===== src/rtl/log_serializer_pkg.sv =====
// log_serializer_pkg: shared types and constants for the log word serializer,
// also reused by the host-side deframer model.
// Provides the framer state encoding, the default header byte and the
// bytes-per-frame helper.
package log_serializer_pkg;

  typedef enum logic [1:0] {
    IDLE = 2'd0,
    HEAD = 2'd1,
    DATA = 2'd2
  } state_t;

  localparam logic [7:0] HDR_DEFAULT = 8'hA5;

  // Number of data bytes needed to carry an ldw-bit log word.
  function automatic int nb_of(input int ldw);
    return (ldw + 7) / 8;
  endfunction

endpackage


===== src/rtl/log_serializer.sv =====
// log_serializer: turns each LDW-bit log word into a byte frame
//   (optional header byte, then ceil(LDW/8) data bytes, LSB first, tlast on the final byte).
// Latency: first byte of a frame is valid the cycle after the word is accepted;
//   with sto_tready held high one word per NB+HEN cycles, back-to-back with no bubble.
// Backpressure: sto_tready low holds sto_tdata/sto_tlast stable; sti_tready only rises
//   in IDLE or combinationally from sto_tready on the last data byte.
// Ports:
//   clk, rst                 clock, asynchronous active-high reset
//   sti_tvalid/tready/tdata  input log word stream (LDW bits)
//   sto_tvalid/tready/tdata  output byte stream, sto_tlast marks end of frame
//   cnt_frm                  completed frame counter (wraps)
module log_serializer
  import log_serializer_pkg::*;
#(
  parameter int         LDW = 50,
  parameter int         HEN = 1,
  parameter logic [7:0] HDR = HDR_DEFAULT,
  parameter int         FCW = 16
) (
  input  logic           clk,
  input  logic           rst,
  output logic           sti_tready,
  input  logic           sti_tvalid,
  input  logic [LDW-1:0] sti_tdata,
  input  logic           sto_tready,
  output logic           sto_tvalid,
  output logic [7:0]     sto_tdata,
  output logic           sto_tlast,
  output logic [FCW-1:0] cnt_frm
);

  localparam int            NB       = nb_of(LDW);
  localparam int            CW       = (NB > 1) ? $clog2(NB) : 1;
  localparam int            SHW      = 8 * NB;
  localparam logic [CW-1:0] CNT_LAST = CW'(NB - 1);

  state_t         state, state_n;
  logic [SHW-1:0] sh, sh_n;
  logic [CW-1:0]  cnt, cnt_n;
  logic [FCW-1:0] frm_n;

  logic last_byte;
  logic sti_ttrnsf;
  logic sto_ttrnsf;

  assign last_byte  = (state == DATA) && (cnt == CNT_LAST);
  // Accept a new word while idle, or in the very cycle the final byte leaves,
  // so consecutive frames abut without an idle cycle.
  assign sti_tready = (state == IDLE) || (last_byte && sto_tready);
  assign sti_ttrnsf = sti_tready && sti_tvalid;
  assign sto_tvalid = (state != IDLE);
  assign sto_ttrnsf = sto_tready && sto_tvalid;
  assign sto_tlast  = last_byte;

  always_comb begin
    sto_tdata = 8'h00;
    case (state)
      HEAD:    sto_tdata = HDR;
      DATA:    sto_tdata = sh[7:0];
      default: sto_tdata = 8'h00;
    endcase
  end

  always_comb begin
    state_n = state;
    sh_n    = sh;
    cnt_n   = cnt;
    frm_n   = cnt_frm;
    case (state)
      IDLE: begin
        if (sti_ttrnsf) begin
          sh_n    = SHW'(sti_tdata);
          cnt_n   = '0;
          state_n = (HEN != 0) ? HEAD : DATA;
        end
      end
      HEAD: begin
        if (sto_ttrnsf) begin
          state_n = DATA;
          cnt_n   = '0;
        end
      end
      DATA: begin
        if (sto_ttrnsf) begin
          if (last_byte) begin
            frm_n = cnt_frm + 1'b1;
            // sti_tready is high here, so sti_tvalid alone means a transfer.
            if (sti_ttrnsf) begin
              sh_n    = SHW'(sti_tdata);
              cnt_n   = '0;
              state_n = (HEN != 0) ? HEAD : DATA;
            end else begin
              state_n = IDLE;
            end
          end else begin
            sh_n  = sh >> 8;
            cnt_n = cnt + CW'(1);
          end
        end
      end
      default: state_n = IDLE;
    endcase
  end

  always_ff @(posedge clk or posedge rst) begin
    if (rst) begin
      state   <= IDLE;
      sh      <= '0;
      cnt     <= '0;
      cnt_frm <= '0;
    end else begin
      state   <= state_n;
      sh      <= sh_n;
      cnt     <= cnt_n;
      cnt_frm <= frm_n;
    end
  end

endmodule


===== config.mk =====
export PLATFORM = ihp-sg13g2
export DESIGN_NAME = log_serializer
export DESIGN_NICKNAME = d
export VERILOG_FILES = /design/src/rtl/log_serializer_pkg.sv /design/src/rtl/log_serializer.sv
export SDC_FILE = /design/constraint.sdc
export NUM_CORES = 1
export LEC_CHECK = 0
export BUFFER_PORTS_ARGS = -buffer_cell sg13g2_buf_2
export CORE_ASPECT_RATIO = 0.6
export CORE_MARGIN = 20
export CORE_UTILIZATION = 40
export DETAILED_ROUTE_END_ITERATION = 10
export GPL_TIMING_DRIVEN = 0
export HOLD_SLACK_MARGIN = 0.03
export PLACE_DENSITY = 0.62
export SYNTH_ARGS = -nofsm -noshare
export SYNTH_HDL_FRONTEND = slang
export SYNTH_SLANG_ARGS = --single-unit

===== constraint.sdc =====
create_clock -name clk -period 2.02 [get_ports clk]
set_input_delay 0.202 -clock clk [delete_from_list [all_inputs] [get_ports clk]]
set_output_delay 0.202 -clock clk [all_outputs]
set_load 0.01 [all_outputs]

Word-level counts from Yosys, hierarchy flattened
Index checks and enable logic that the tools add are counted.
{"block": "classes", "eq_ne": 7, "add_sub_neg": 2, "muxes": 16, "n_reduce_logical": 13}
{"cell": "$mux W56", "count": 3}
{"cell": "$pmux W56 S2", "count": 1}
{"cell": "$add A16 B1 Y16 const B", "count": 1}
{"cell": "$pmux W8 S2", "count": 1}
{"cell": "$mux W3", "count": 4}
{"cell": "$pmux W3 S3", "count": 1}
{"cell": "$mux W2", "count": 4}
{"cell": "$ne A2 B2 Y1 const B", "count": 4}
{"cell": "$pmux W2 S3", "count": 1}
{"cell": "$reduce_and A3 Y1", "count": 2}
{"cell": "$logic_and A1 B1 Y1", "count": 4}
{"cell": "$reduce_and A4 Y1", "count": 1}
{"cell": "$reduce_bool A2 Y1", "count": 2}
{"cell": "$add A3 B1 Y3 const B", "count": 1}
{"cell": "$eq A3 B3 Y1 const B", "count": 1}
{"cell": "$reduce_bool A3 Y1", "count": 1}
{"cell": "$eq A2 B1 Y1 const B", "count": 1}
{"cell": "$eq A2 B2 Y1 const B", "count": 1}
{"cell": "$logic_not A2 Y1", "count": 1}
{"cell": "$reduce_and A2 Y1", "count": 1}
{"cell": "$logic_or A1 B1 Y1", "count": 1}
{"cell": "$mux W1", "count": 1}
{"block": "word_totals", "out_inout_bits": 27, "ff_bits": 77, "word_cells": 42, "in_bits": 54}

Depth between registers and ports, before layout
Gate-level depths: netlist of run 1.
{"block": "logic_depth", "word_depth": 9, "mapped_depth": 7, "depth_no_buf": 4}

Least setup slack after synthesis of run 1
OpenSTA, ideal clock, no wires.
{"block": "synth_path", "path_kind": "register -> register", "start": "register cnt[0]", "end": "register cnt_frm[12]", "setup_time_ns": 0.124, "arrival_time_ns": 1.020, "period_less_slack_ns": 1.144, "setup_slack_ns": 0.876, "required_ns": 1.896, "stages_incl_launch_ff": 6, "n_path_buf": 1, "path_cell_list": "dfrbpq_1 -> nand3b_1 -> buf_4 -> nor4_2 -> nand4_1 -> xnor2_1"}
{"block": "synth_between", "elab_chain_cells": 3}
{"element": "from (decl)", "line": "log_serializer.sv:39", "rtl": "logic [CW-1:0] cnt, cnt_n;"}
{"element": "from (signal assigned)", "line": "log_serializer.sv:114", "rtl": "cnt <= cnt_n;"}
{"element": "$eq A3 B3 Y1", "line": "log_serializer.sv:46", "rtl": "assign last_byte = (state == DATA) && (cnt == CNT_LAST);"}
{"element": "$logic_and A1 B1 Y1", "line": "log_serializer.sv:46"}
{"element": "$reduce_and A3 Y1 (no source line)"}
{"element": "to (signal assigned)", "line": "log_serializer.sv:115", "rtl": "cnt_frm <= frm_n;"}
{"element": "to (decl)", "line": "log_serializer.sv:29", "rtl": "output logic [FCW-1:0] cnt_frm"}
Every way passes these cells.
A chain may end at the register's enable or synchronous reset.

Worst setup path after layout of run 1
{"block": "layout_path", "start": "register cnt[0]", "end": "output sti_tready"}
{"block": "layout_between", "elab_chain_cells": 4}
{"element": "$eq A3 B3 Y1", "line": "log_serializer.sv:46"}
{"element": "$logic_and A1 B1 Y1", "line": "log_serializer.sv:46"}
{"element": "$logic_and A1 B1 Y1", "line": "log_serializer.sv:49", "rtl": "assign sti_tready = (state == IDLE) || (last_byte && sto_tready);"}
{"element": "$logic_or A1 B1 Y1", "line": "log_serializer.sv:49"}
{"element": "to (decl)", "line": "log_serializer.sv:22", "rtl": "output logic sti_tready,"}
Every way passes these cells.

==> impl_metrics.csv, run 1 <==
group,metric,value,unit
cts,cts_tree,"built",
cells_and_area,antennaDiodeCount,0,
sta,slew-limit-headroom,88.2,%
route,ant_nets,0,
hold_path,min_from,"sti_tdata[26]",
grt,grt_max_degree,17,
sta,tns,0,ns
setup_path,crit_arrival,1.61,ns
synth,yosysTopAreaCell,"dfrbpq_1",
power_and_ir_drop,leakage,507,nW
setup_path,cp-end-kind,"primary output",
route,viasPerCell,5.98,
grt,track_usage,7.36,%
route,dr.pass1.iters,4,
die,io_pins,81,
run_status,status,"complete, but fails checks",
sta,max_freq,552,MHz
cells_and_area,fillers,901,
sta,drv_fanout,1,
synth,synth_comb_area_leader,"simple AND/OR/NAND/NOR gates",
die,die_area,29200,sq um
hold_path,min_path_type,"in2reg",
synth,ys_ff_latch,77,
synth,synth_warnings,1,
die,rows,25,
place,dpl.hpwl,12600,um
place,place.gp.congestion,0.516,
synth,yosysMostFrequentCell,"nand3_1",
cts,cts_resized,0,
power_and_ir_drop,powerDensity,680,nW/um^2
flow_run,drv_cap,0,
die,die_w,208,um
setup_path,crit_top_cell,"buf_1",
cts,clk_latency,0.30,ns
sta,clock_skew,0.00651,ns
cts,cts-root-buf,"buf_8",
place,port-buffer-count,80,
cts,cts.path.max_buffers,2,
sta,layout_min_cycle_time,1.81,ns
cts,cts-buffers-inserted,17,
route,vias,3284,
die,core_area,15800,sq um
synth,ys.flop_type,"dfrbpq_1",
cells_and_area,final_layout_size_suffix_gt1_share,18.2,%
die,start_util,42.7,%
route,wl_metal3,8210,um
synth,synth_cells,407,
cts,clock_sinks,77,
setup_path,r2r_slack,0.45,ns
cells_and_area,design_area,8530,sq um
sta,min_period_over_period,89.7,%
setup_path,critPathTopFamily,"buffers and inverters",
cts,cts.reportedPaths.clkPinSlew,0.03,ns
synth,syn_nets,461,
hold_path,hold_end,"sh[26]$_DFFE_PP0P_",
cells_and_area,seqCellArea,3770,sq um
cells_and_area,multi_input_area,2690,sq um
synth,synth_cell_types,24,
grt,grt_remaining_overflow,0,
setup_path,critPathMaxFanout,8,
synth,avgSynthCellArea,16.5,sq um
synth,synth_xor_area_share,3.45,%
sta,finalSetupViolations,0,
route,routed_wl,15600,um
synth,synth_compound_area_share,9.70,%
hold_path,holdPathStages,3,
setup_path,cp_cell_sequence,"nand3b_1 > buf_4 > o21ai_1 > buf_1 > buf_1 > buf_1 > nor2b_1 > buf_2",
power_and_ir_drop,ir_worst_vdd,0.0150,V
synth,ys_seq_area_share,56.0,%
cts,cts_setup_buffers,0,
setup_path,slowest_delay,0.23,ns
grt,antenna_found_initial,0,
synth,netlist_area,6740,sq um
die,die_h,141,um
setup_path,crit_type,"reg2out",
setup_path,critPathRequiredTime,1.82,ns
setup_path,r2r_start,"cnt[0]$_DFFE_PP0P_",
place,placed_area,7770,sq um
synth,yosysTopAreaCellShare,56.0,%
route,drtIter0Drc,126,
synth,synthMuxAreaShare,0,%
sta,hold_viol_final,0,
route,post_drt_wl_per_cell,28.4,um
route,drc,0,
setup_path,r2r-end,"sh[4]$_DFFE_PP0P_",
grt,grt_pass1_wl,24100,um
cells_and_area,finalNetCount,602,
setup_path,worst_setup_path_start_kind,"register",
sta,worst_slew_pin_slew,0.296,ns
die,nWellTaps,0,
setup_path,critPathBufInv,5,
sta,rsz0062_at_grt,"no",
run_status,violations,"fanout limit",
setup_path,r2r_cells,9,
cts,ctsHoldBuffers,0,
place,post-place-ws,0.394,ns
synth,yosys-top-cells-area,"dfrbpq_1 56%, nand3_1 13%, o21ai_1 8.1%, nand2_1 6.3%, buf_1 3.3%",
sta,slew_violations,0,
sta,finalWorstSetupSlack,0.207,ns
route,wl_metal4,120,um
cells_and_area,area_delta_synth_final,26.7,%
grt,grt_pass1_vias,3683,
cts,htree_levels,4,
synth,synthTopCellsByCount,"100 x nand3_1, 77 x dfrbpq_1, 60 x o21ai_1",
route,wl_metal2,7270,um
setup_path,cpMaxStageDelayCell,"dfrbpq_1",
synth,synth-simple-area-share,26.8,%
## per-layer routing
metal,part of all wire [%],vias to the layer above,global-route usage [%]
Metal5,0,-,0
Metal4,0.77,0,0
Metal3,53,32,14.0
Metal2,47,1502,15.5
Metal1,-,1750,-
## power breakdown
| group | internal [W] | switching (W) |
|---|---|---|
| Sequential | 0.00272 | 0.000168 |
| Combinational | 0.000456 | 0.000760 |
| Clock | 0.00119 | 0.000503 |
## per-stage QoR
stage / utilization (%) / power (W) / cells / hold WS (ns)
after floorplan: - / 0.00361 / 407 / 0.257
after global placement: 47.3 / 0.00399 / 487 / 0.268
after detailed placement: 49.2 / 0.00412 / 529 / 0.270
after CTS: 54.0 / 0.00582 / 549 / 0.0762
after global routing: 54.0 / 0.00605 / 549 / 0.0844
final: 54.0 / 0.00580 / 549 / 0.0973
## flip-flops by register name, summed over array words and instances (netlist names)
register,count
sh,56
cnt_frm,16
cnt,3
state,2
## how the worst max path moves through the flow
stage	start	end	slack, ns	depth (start not counted)
after floorplan	rst	cnt[0]$_DFFE_PP0P_	0.27	1
after detailed placement	sto_tready	sh[4]$_DFFE_PP0P_	0.39	10
after CTS	cnt[0]$_DFFE_PP0P_	sti_tready	0.21	8
final	cnt[0]$_DFFE_PP0P_	sti_tready	0.21	8
after global routing	cnt[0]$_DFFE_PP0P_	sti_tready	0.06	8
after global placement	rst	sh[19]$_DFFE_PP0P_	-0.35	2
## worst register-to-register path: stages, from the launching register on
cell and delay, ns:
dfrbpq_1 0.25, nand3b_1 0.11, buf_4 0.12, nor2b_1 0.17
buf_2 0.12, buf_1 0.18, buf_1 0.15, buf_1 0.19
nand2_1 0.12, nand3_1 0.06
## placed cells by master (no fill, tap or decap), types with 5 or more instances in the layout
| master | count |
|---|---|
| buf_16 | 16 |
| buf_1 | 73 |
| nand4_1 | 5 |
| nor2b_1 | 14 |
| o21ai_1 | 60 |
| dfrbpq_1 | 77 |
| nand2_1 | 58 |
| nand3_1 | 100 |
| and2_1 | 10 |
| inv_1 | 8 |
| buf_2 | 81 |
| a21oi_1 | 5 |
| a21o_1 | 5 |
| xnor2_1 | 12 |
## area by class of cell
| class | count | area share [%] |
|---|---|---|
| plain buffers | 33 | 2.91 |
| flip-flops and latches | 77 | 44.2 |
| clock buffers | 17 | 8.78 |
| multi-input cells | 292 | 31.5 |
| clock inverters | 3 | 0.191 |
| inverters | 5 | 0.319 |
| repair buffers | 122 | 12.1 |
## cell families after synthesis
logic type	Yosys count
flip-flops	77
AO/OA/AOI/OAI	70
XOR/XNOR	16
AND/OR/NAND/NOR	206
buffers and inverters	38
(Power assumes the default switching activity.)
==> run 2: changes to the inputs <==
CORE_ASPECT_RATIO = 1.75   (was 0.6)
==> impl_metrics.csv, run 2 (synthesis gave the netlist of run 1 again) <==
group,metric,value,unit
cells_and_area,stdcell_count,548,
route,drtIter0Drc,175,
die,rows,44,
route,top_layer,"Metal4",
setup_path,worst_setup_path_start_kind,"register",
cells_and_area,multi_input_area,2690,sq um
sta,finalSetupViolations,0,
cells_and_area,final_util,52.3,%
hold_path,holdPathStages,3,
route,wl_metal2,9450,um
cts,clk_latency,0.30,ns
cts,clock_sinks,77,
sta,tns,0,ns
setup_path,critPathRequiredTime,1.82,ns
place,dp_cells,528,
sta,slew_violations,0,
route,routed_wl,16200,um
grt,grt_max_degree,17,
sta,slew-limit-headroom,89.0,%
cts,htree_levels,4,
setup_path,slowest_delay,0.23,ns
hold_path,min_path_type,"in2reg",
cells_and_area,regMostFlops,"sh",
sta,layout_min_cycle_time,1.86,ns
power_and_ir_drop,power,0.00580,W
place,dpl.hpwl,13200,um
setup_path,crit_type,"reg2out",
setup_path,crit_arrival,1.65,ns
run_status,status,"complete, but fails checks",
power_and_ir_drop,ir_worst_vdd,0.00909,V
cts,cts_resized,0,
cts,cts_setup_buffers,0,
power_and_ir_drop,powerDensity,681,nW/um^2
setup_path,cp_cell_sequence,"nand3b_1 > buf_4 > o21ai_1 > buf_1 > buf_1 > buf_1 > nor2b_1 > buf_2",
sta,min_period_over_period,91.9,%
place,place.gp.congestion,0.535,
die,die_h,212,um
cts,cts-root-buf,"buf_8",
cells_and_area,top_regs,"sh x56, cnt_frm x16, cnt x3",
grt,track_usage,7.90,%
cells_and_area,finalNetCount,601,
die,core_area,16300,sq um
cells_and_area,seqCellArea,3770,sq um
cts,cts.path.max_buffers,2,
grt,antenna_found_initial,0,
cts,cts-buffers-inserted,17,
sta,rsz0062_at_grt,"no",
run_status,violations,"fanout limit",
sta,drv_fanout,1,
sta,worst_slew_pin_slew,0.276,ns
power_and_ir_drop,leakage,532,nW
cells_and_area,fillers,962,
cells_and_area,mostFrequentLayoutCell,"nand3_1",
route,wl_metal4,444,um
sta,hold_viol_final,0,
sta,whs,0.0928,ns
cells_and_area,antennaDiodeCount,0,
route,vias,3391,
route,ant_nets,0,
route,viasPerCell,6.19,
route,post_drt_wl_per_cell,29.6,um
setup_path,cpMaxStageDelayCell,"dfrbpq_1",
setup_path,crit_top_cell,"buf_1",
setup_path,r2r_cells,9,
grt,grt_pass1_wl,25100,um
cells_and_area,area_delta_synth_final,26.6,%
cells_and_area,final_layout_size_suffix_gt1_share,18.2,%
route,dr.pass1.iters,4,
sta,max_freq,539,MHz
cts,ctsHoldBuffers,0,
setup_path,cp-end-kind,"primary output",
place,port-buffer-count,80,
route,wl_metal3,6300,um
grt,grt_pass1_vias,3467,
die,die_area,29200,sq um
die,io_pins,81,
setup_path,critPathMaxFanout,8,
route,drc,0,
cts,cts.reportedPaths.clkPinSlew,0.03,ns
sta,clock_skew,0.00565,ns
cts,cts_tree,"built",
grt,grt_remaining_overflow,0,
die,start_util,41.4,%
cells_and_area,largest_reg_flops,56,
die,nWellTaps,0,
cells_and_area,layout_common_cells,"100 x nand3_1, 81 x buf_2, 77 x dfrbpq_1, 72 x buf_1, 60 x o21ai_1",
flow_run,drv_cap,0,
die,die_w,138,um
run 2: cell types whose count changed in the layout (fill, tap and decap cells not counted), sizes merged:
cell / delta
buf: -1
run 2: worst paths after layout:
kind / slack (ns) / from / endpoint
worst max-delay path: 0.16 / cnt[0]$_DFFE_PP0P_ / sti_tready
worst max register to register: 0.46 / cnt[0]$_DFFE_PP0P_ / sh[15]$_DFFE_PP0P_
min in group asynchronous: 0.32 / rst / sh[4]$_DFFE_PP0P_
worst min-delay path: 0.09 / sti_tdata[49] / sh[49]$_DFFE_PP0P_
max in group asynchronous: 1.06 / rst / cnt_frm[15]$_DFFE_PP0P_
worst min register to register: 0.27 / sh[50]$_DFFE_PP0P_ / sh[50]$_DFFE_PP0P_
run 2: worst max-delay path: cells and delay by family (launching register included):
family | cells | cell delay (ns)
buffers and inverters | 5 | 0.75
AND/OR/NAND/NOR | 2 | 0.29
flip-flops | 1 | 0.23
AO/OA/AOI/OAI | 1 | 0.08
run 2: layout make-up:
class	instances	area share (%)
flip-flops and latches	77	44.3
multi-input cells	292	31.5
repair buffers	121	12.0
clock buffers	17	8.79
plain buffers	33	2.92
inverters	5	0.319
clock inverters	3	0.192
run 2: layer usage:
layer   up-vias  track usage, %
Metal1     1753               -
Metal2     1574            22.3
Metal3       64            10.5
Metal4        0           0.334
Metal5        -               0
run 2: power by group:
part	switching (W)	internal [W]	total (W)
Sequential	0.000157	0.00272	0.00288
Combinational	0.000781	0.000456	0.00124
Clock	0.000497	0.00119	0.00169
run 2: metrics by stage:
| stage | setup slack (ns) | area, sq um |
|---|---|---|
| floorplan | 0.272 | 6740 |
| global placement | -0.352 | 7460 |
| detailed placement | 0.406 | 7760 |
| CTS | 0.147 | 8520 |
| global route | 0.0179 | 8520 |
| finish | 0.164 | 8520 |
==> run 3: changes to the inputs <==
PLACE_DENSITY = 0.68   (was 0.62)
==> impl_metrics.csv, run 3 (synthesis gave the netlist of run 1 again) <==
group,metric,value,unit
run_status,status,"complete, but fails checks",
run_status,violations,"fanout limit",
cells_and_area,fillers,941,
hold_path,min_path_type,"in2reg",
route,routed_wl,15900,um
route,dr.pass1.iters,4,
cts,clk_latency,0.30,ns
grt,metal3_usage,10.4,%
sta,clock_skew,0.0124,ns
setup_path,slowest_delay,0.22,ns
grt,grt_pass1_vias,3495,
setup_path,critPathTopFamily,"buffers and inverters",
route,drc,0,
grt,grt_max_degree,17,
cts,clock_sinks,77,
sta,slew-limit-headroom,88.4,%
cells_and_area,final_util,52.4,%
grt,track_usage,7.62,%
die,die_area,29200,sq um
grt,grt_pass1_wl,24200,um
cts,htree_levels,4,
grt,grt_util_metal2,21.5,%
cts,cts_tree,"built",
cts,cts.reportedPaths.clkPinSlew,0.03,ns
sta,hold_viol_final,0,
cells_and_area,top_regs,"sh x56, cnt_frm x16, cnt x3",
hold_path,min_from,"sti_tdata[36]",
place,place.gp.congestion,0.532,
sta,finalSetupViolations,0,
setup_path,crit_type,"reg2out",
die,die_h,212,um
die,io_pins,81,
sta,drv_fanout,1,
place,placed_area,7770,sq um
place,dpl.hpwl,12900,um
setup_path,critPathBufInv,5,
cts,cts.path.max_buffers,2,
cells_and_area,finalNetCount,603,
cells_and_area,layout_common_cells,"100 x nand3_1, 81 x buf_2, 77 x dfrbpq_1, 74 x buf_1, 60 x o21ai_1",
route,ant_nets,0,
sta,layout_min_cycle_time,1.79,ns
sta,slew_violations,0,
setup_path,cp-end-kind,"primary output",
setup_path,cp_cell_sequence,"nand3b_1 > buf_4 > o21ai_1 > buf_1 > buf_1 > buf_1 > nor2b_1 > buf_2",
hold_path,holdPathStages,3,
die,nWellTaps,0,
power_and_ir_drop,ir_worst_vdd,0.00903,V
cells_and_area,largest_reg_flops,56,
hold_path,hold_end,"sh[36]$_DFFE_PP0P_",
grt,grt_busiest_layer,"Metal2",
cells_and_area,regMostFlops,"sh",
cts,cts_setup_buffers,0,
setup_path,r2r_start,"cnt[0]$_DFFE_PP0P_",
power_and_ir_drop,leakage,534,nW
cells_and_area,mostFrequentLayoutCell,"nand3_1",
setup_path,critPathMaxFanout,8,
cells_and_area,final_layout_size_suffix_gt1_share,18.2,%
grt,antenna_found_initial,0,
die,die_w,138,um
flow_run,drv_cap,0,
setup_path,crit_top_cell,"buf_1",
sta,worst_slew_pin_slew,0.291,ns
sta,rsz0062_at_grt,"no",
die,rows,44,
cts,ctsHoldBuffers,0,
cts,cts-root-buf,"buf_8",
grt,use_metal4,0,%
route,vias,3399,
sta,max_freq,560,MHz
route,viasPerCell,6.18,
setup_path,crit_arrival,1.58,ns
route,drtIter0Drc,173,
cells_and_area,antennaDiodeCount,0,
setup_path,r2r_cells,9,
place,port-buffer-count,80,
cts,cts-buffers-inserted,17,
grt,grt_remaining_overflow,0,
sta,min_period_over_period,88.4,%
setup_path,r2r_slack,0.46,ns
setup_path,r2r-end,"sh[7]$_DFFE_PP0P_",
setup_path,cpMaxStageDelayCell,"dfrbpq_1",
cells_and_area,area_delta_synth_final,26.8,%
route,post_drt_wl_per_cell,29.0,um
die,start_util,41.4,%
cells_and_area,seqCellArea,3770,sq um
die,core_area,16300,sq um
setup_path,critPathRequiredTime,1.82,ns
cells_and_area,design_area,8540,sq um
setup_path,worst_setup_path_start_kind,"register",
cells_and_area,multi_input_area,2690,sq um
cts,cts_resized,0,
power_and_ir_drop,powerDensity,678,nW/um^2
[run 3: cell count changes in the layout (fill, tap and decap cells not counted)]
cell   change
buf_1      +2
[run 3: worst max-delay path by stage]
stage / end / depth (start not counted) / from
finish: sti_tready / 8 / cnt[0]$_DFFE_PP0P_
global placement: sh[4]$_DFFE_PP0P_ / 2 / rst
floorplan: cnt[0]$_DFFE_PP0P_ / 1 / rst
CTS: sti_tready / 8 / cnt[0]$_DFFE_PP0P_
detailed placement: sh[3]$_DFFE_PP0P_ / 10 / sto_tready
global route: sti_tready / 8 / cnt[0]$_DFFE_PP0P_
[run 3: worst reg2reg max path, delay by kind of cell (launching register included)]
family	cells	stage delay (ns)
buffers and inverters	5	0.78
AND/OR/NAND/NOR	4	0.42
flip-flops	1	0.24
[run 3: layout make-up]
cell class | count | share of cell area (%)
flip-flops and latches | 77 | 44.2
multi-input cells | 292 | 31.5
repair buffers | 123 | 12.2
clock buffers | 17 | 8.78
plain buffers | 33 | 2.91
inverters | 5 | 0.319
clock inverters | 3 | 0.191
[run 3: per-layer routing]
| metal | share of wire [%] | routed length (um) | vias to the layer above |
|---|---|---|---|
| Metal4 | 4.1 | 650 | 0 |
| Metal5 | 0 | 0 | - |
| Metal1 | - | - | 1758 |
| Metal2 | 56 | 8960 | 1544 |
| Metal3 | 40 | 6310 | 97 |
[run 3: power breakdown]
part | internal [W] | switching (W)
Clock | 0.00119 | 0.000496
Sequential | 0.00272 | 0.000159
Combinational | 0.000456 | 0.000764
[run 3: stage by stage]
step / TNS (ns) / setup slack (ns) / instances / hold slack [ns] / power [W]
6_report: 0 / 0.234 / 550 / 0.0991 / 0.00579
4_1_cts: 0 / 0.217 / 550 / 0.0847 / 0.00581
2_1_floorplan: 0 / 0.272 / 407 / 0.257 / 0.00361
5_1_grt: 0 / 0.0929 / 550 / 0.0796 / 0.00604
3_3_place_gp: -21.80 / -0.302 / 487 / 0.268 / 0.00396
3_5_place_dp: 0 / 0.420 / 530 / 0.267 / 0.00411
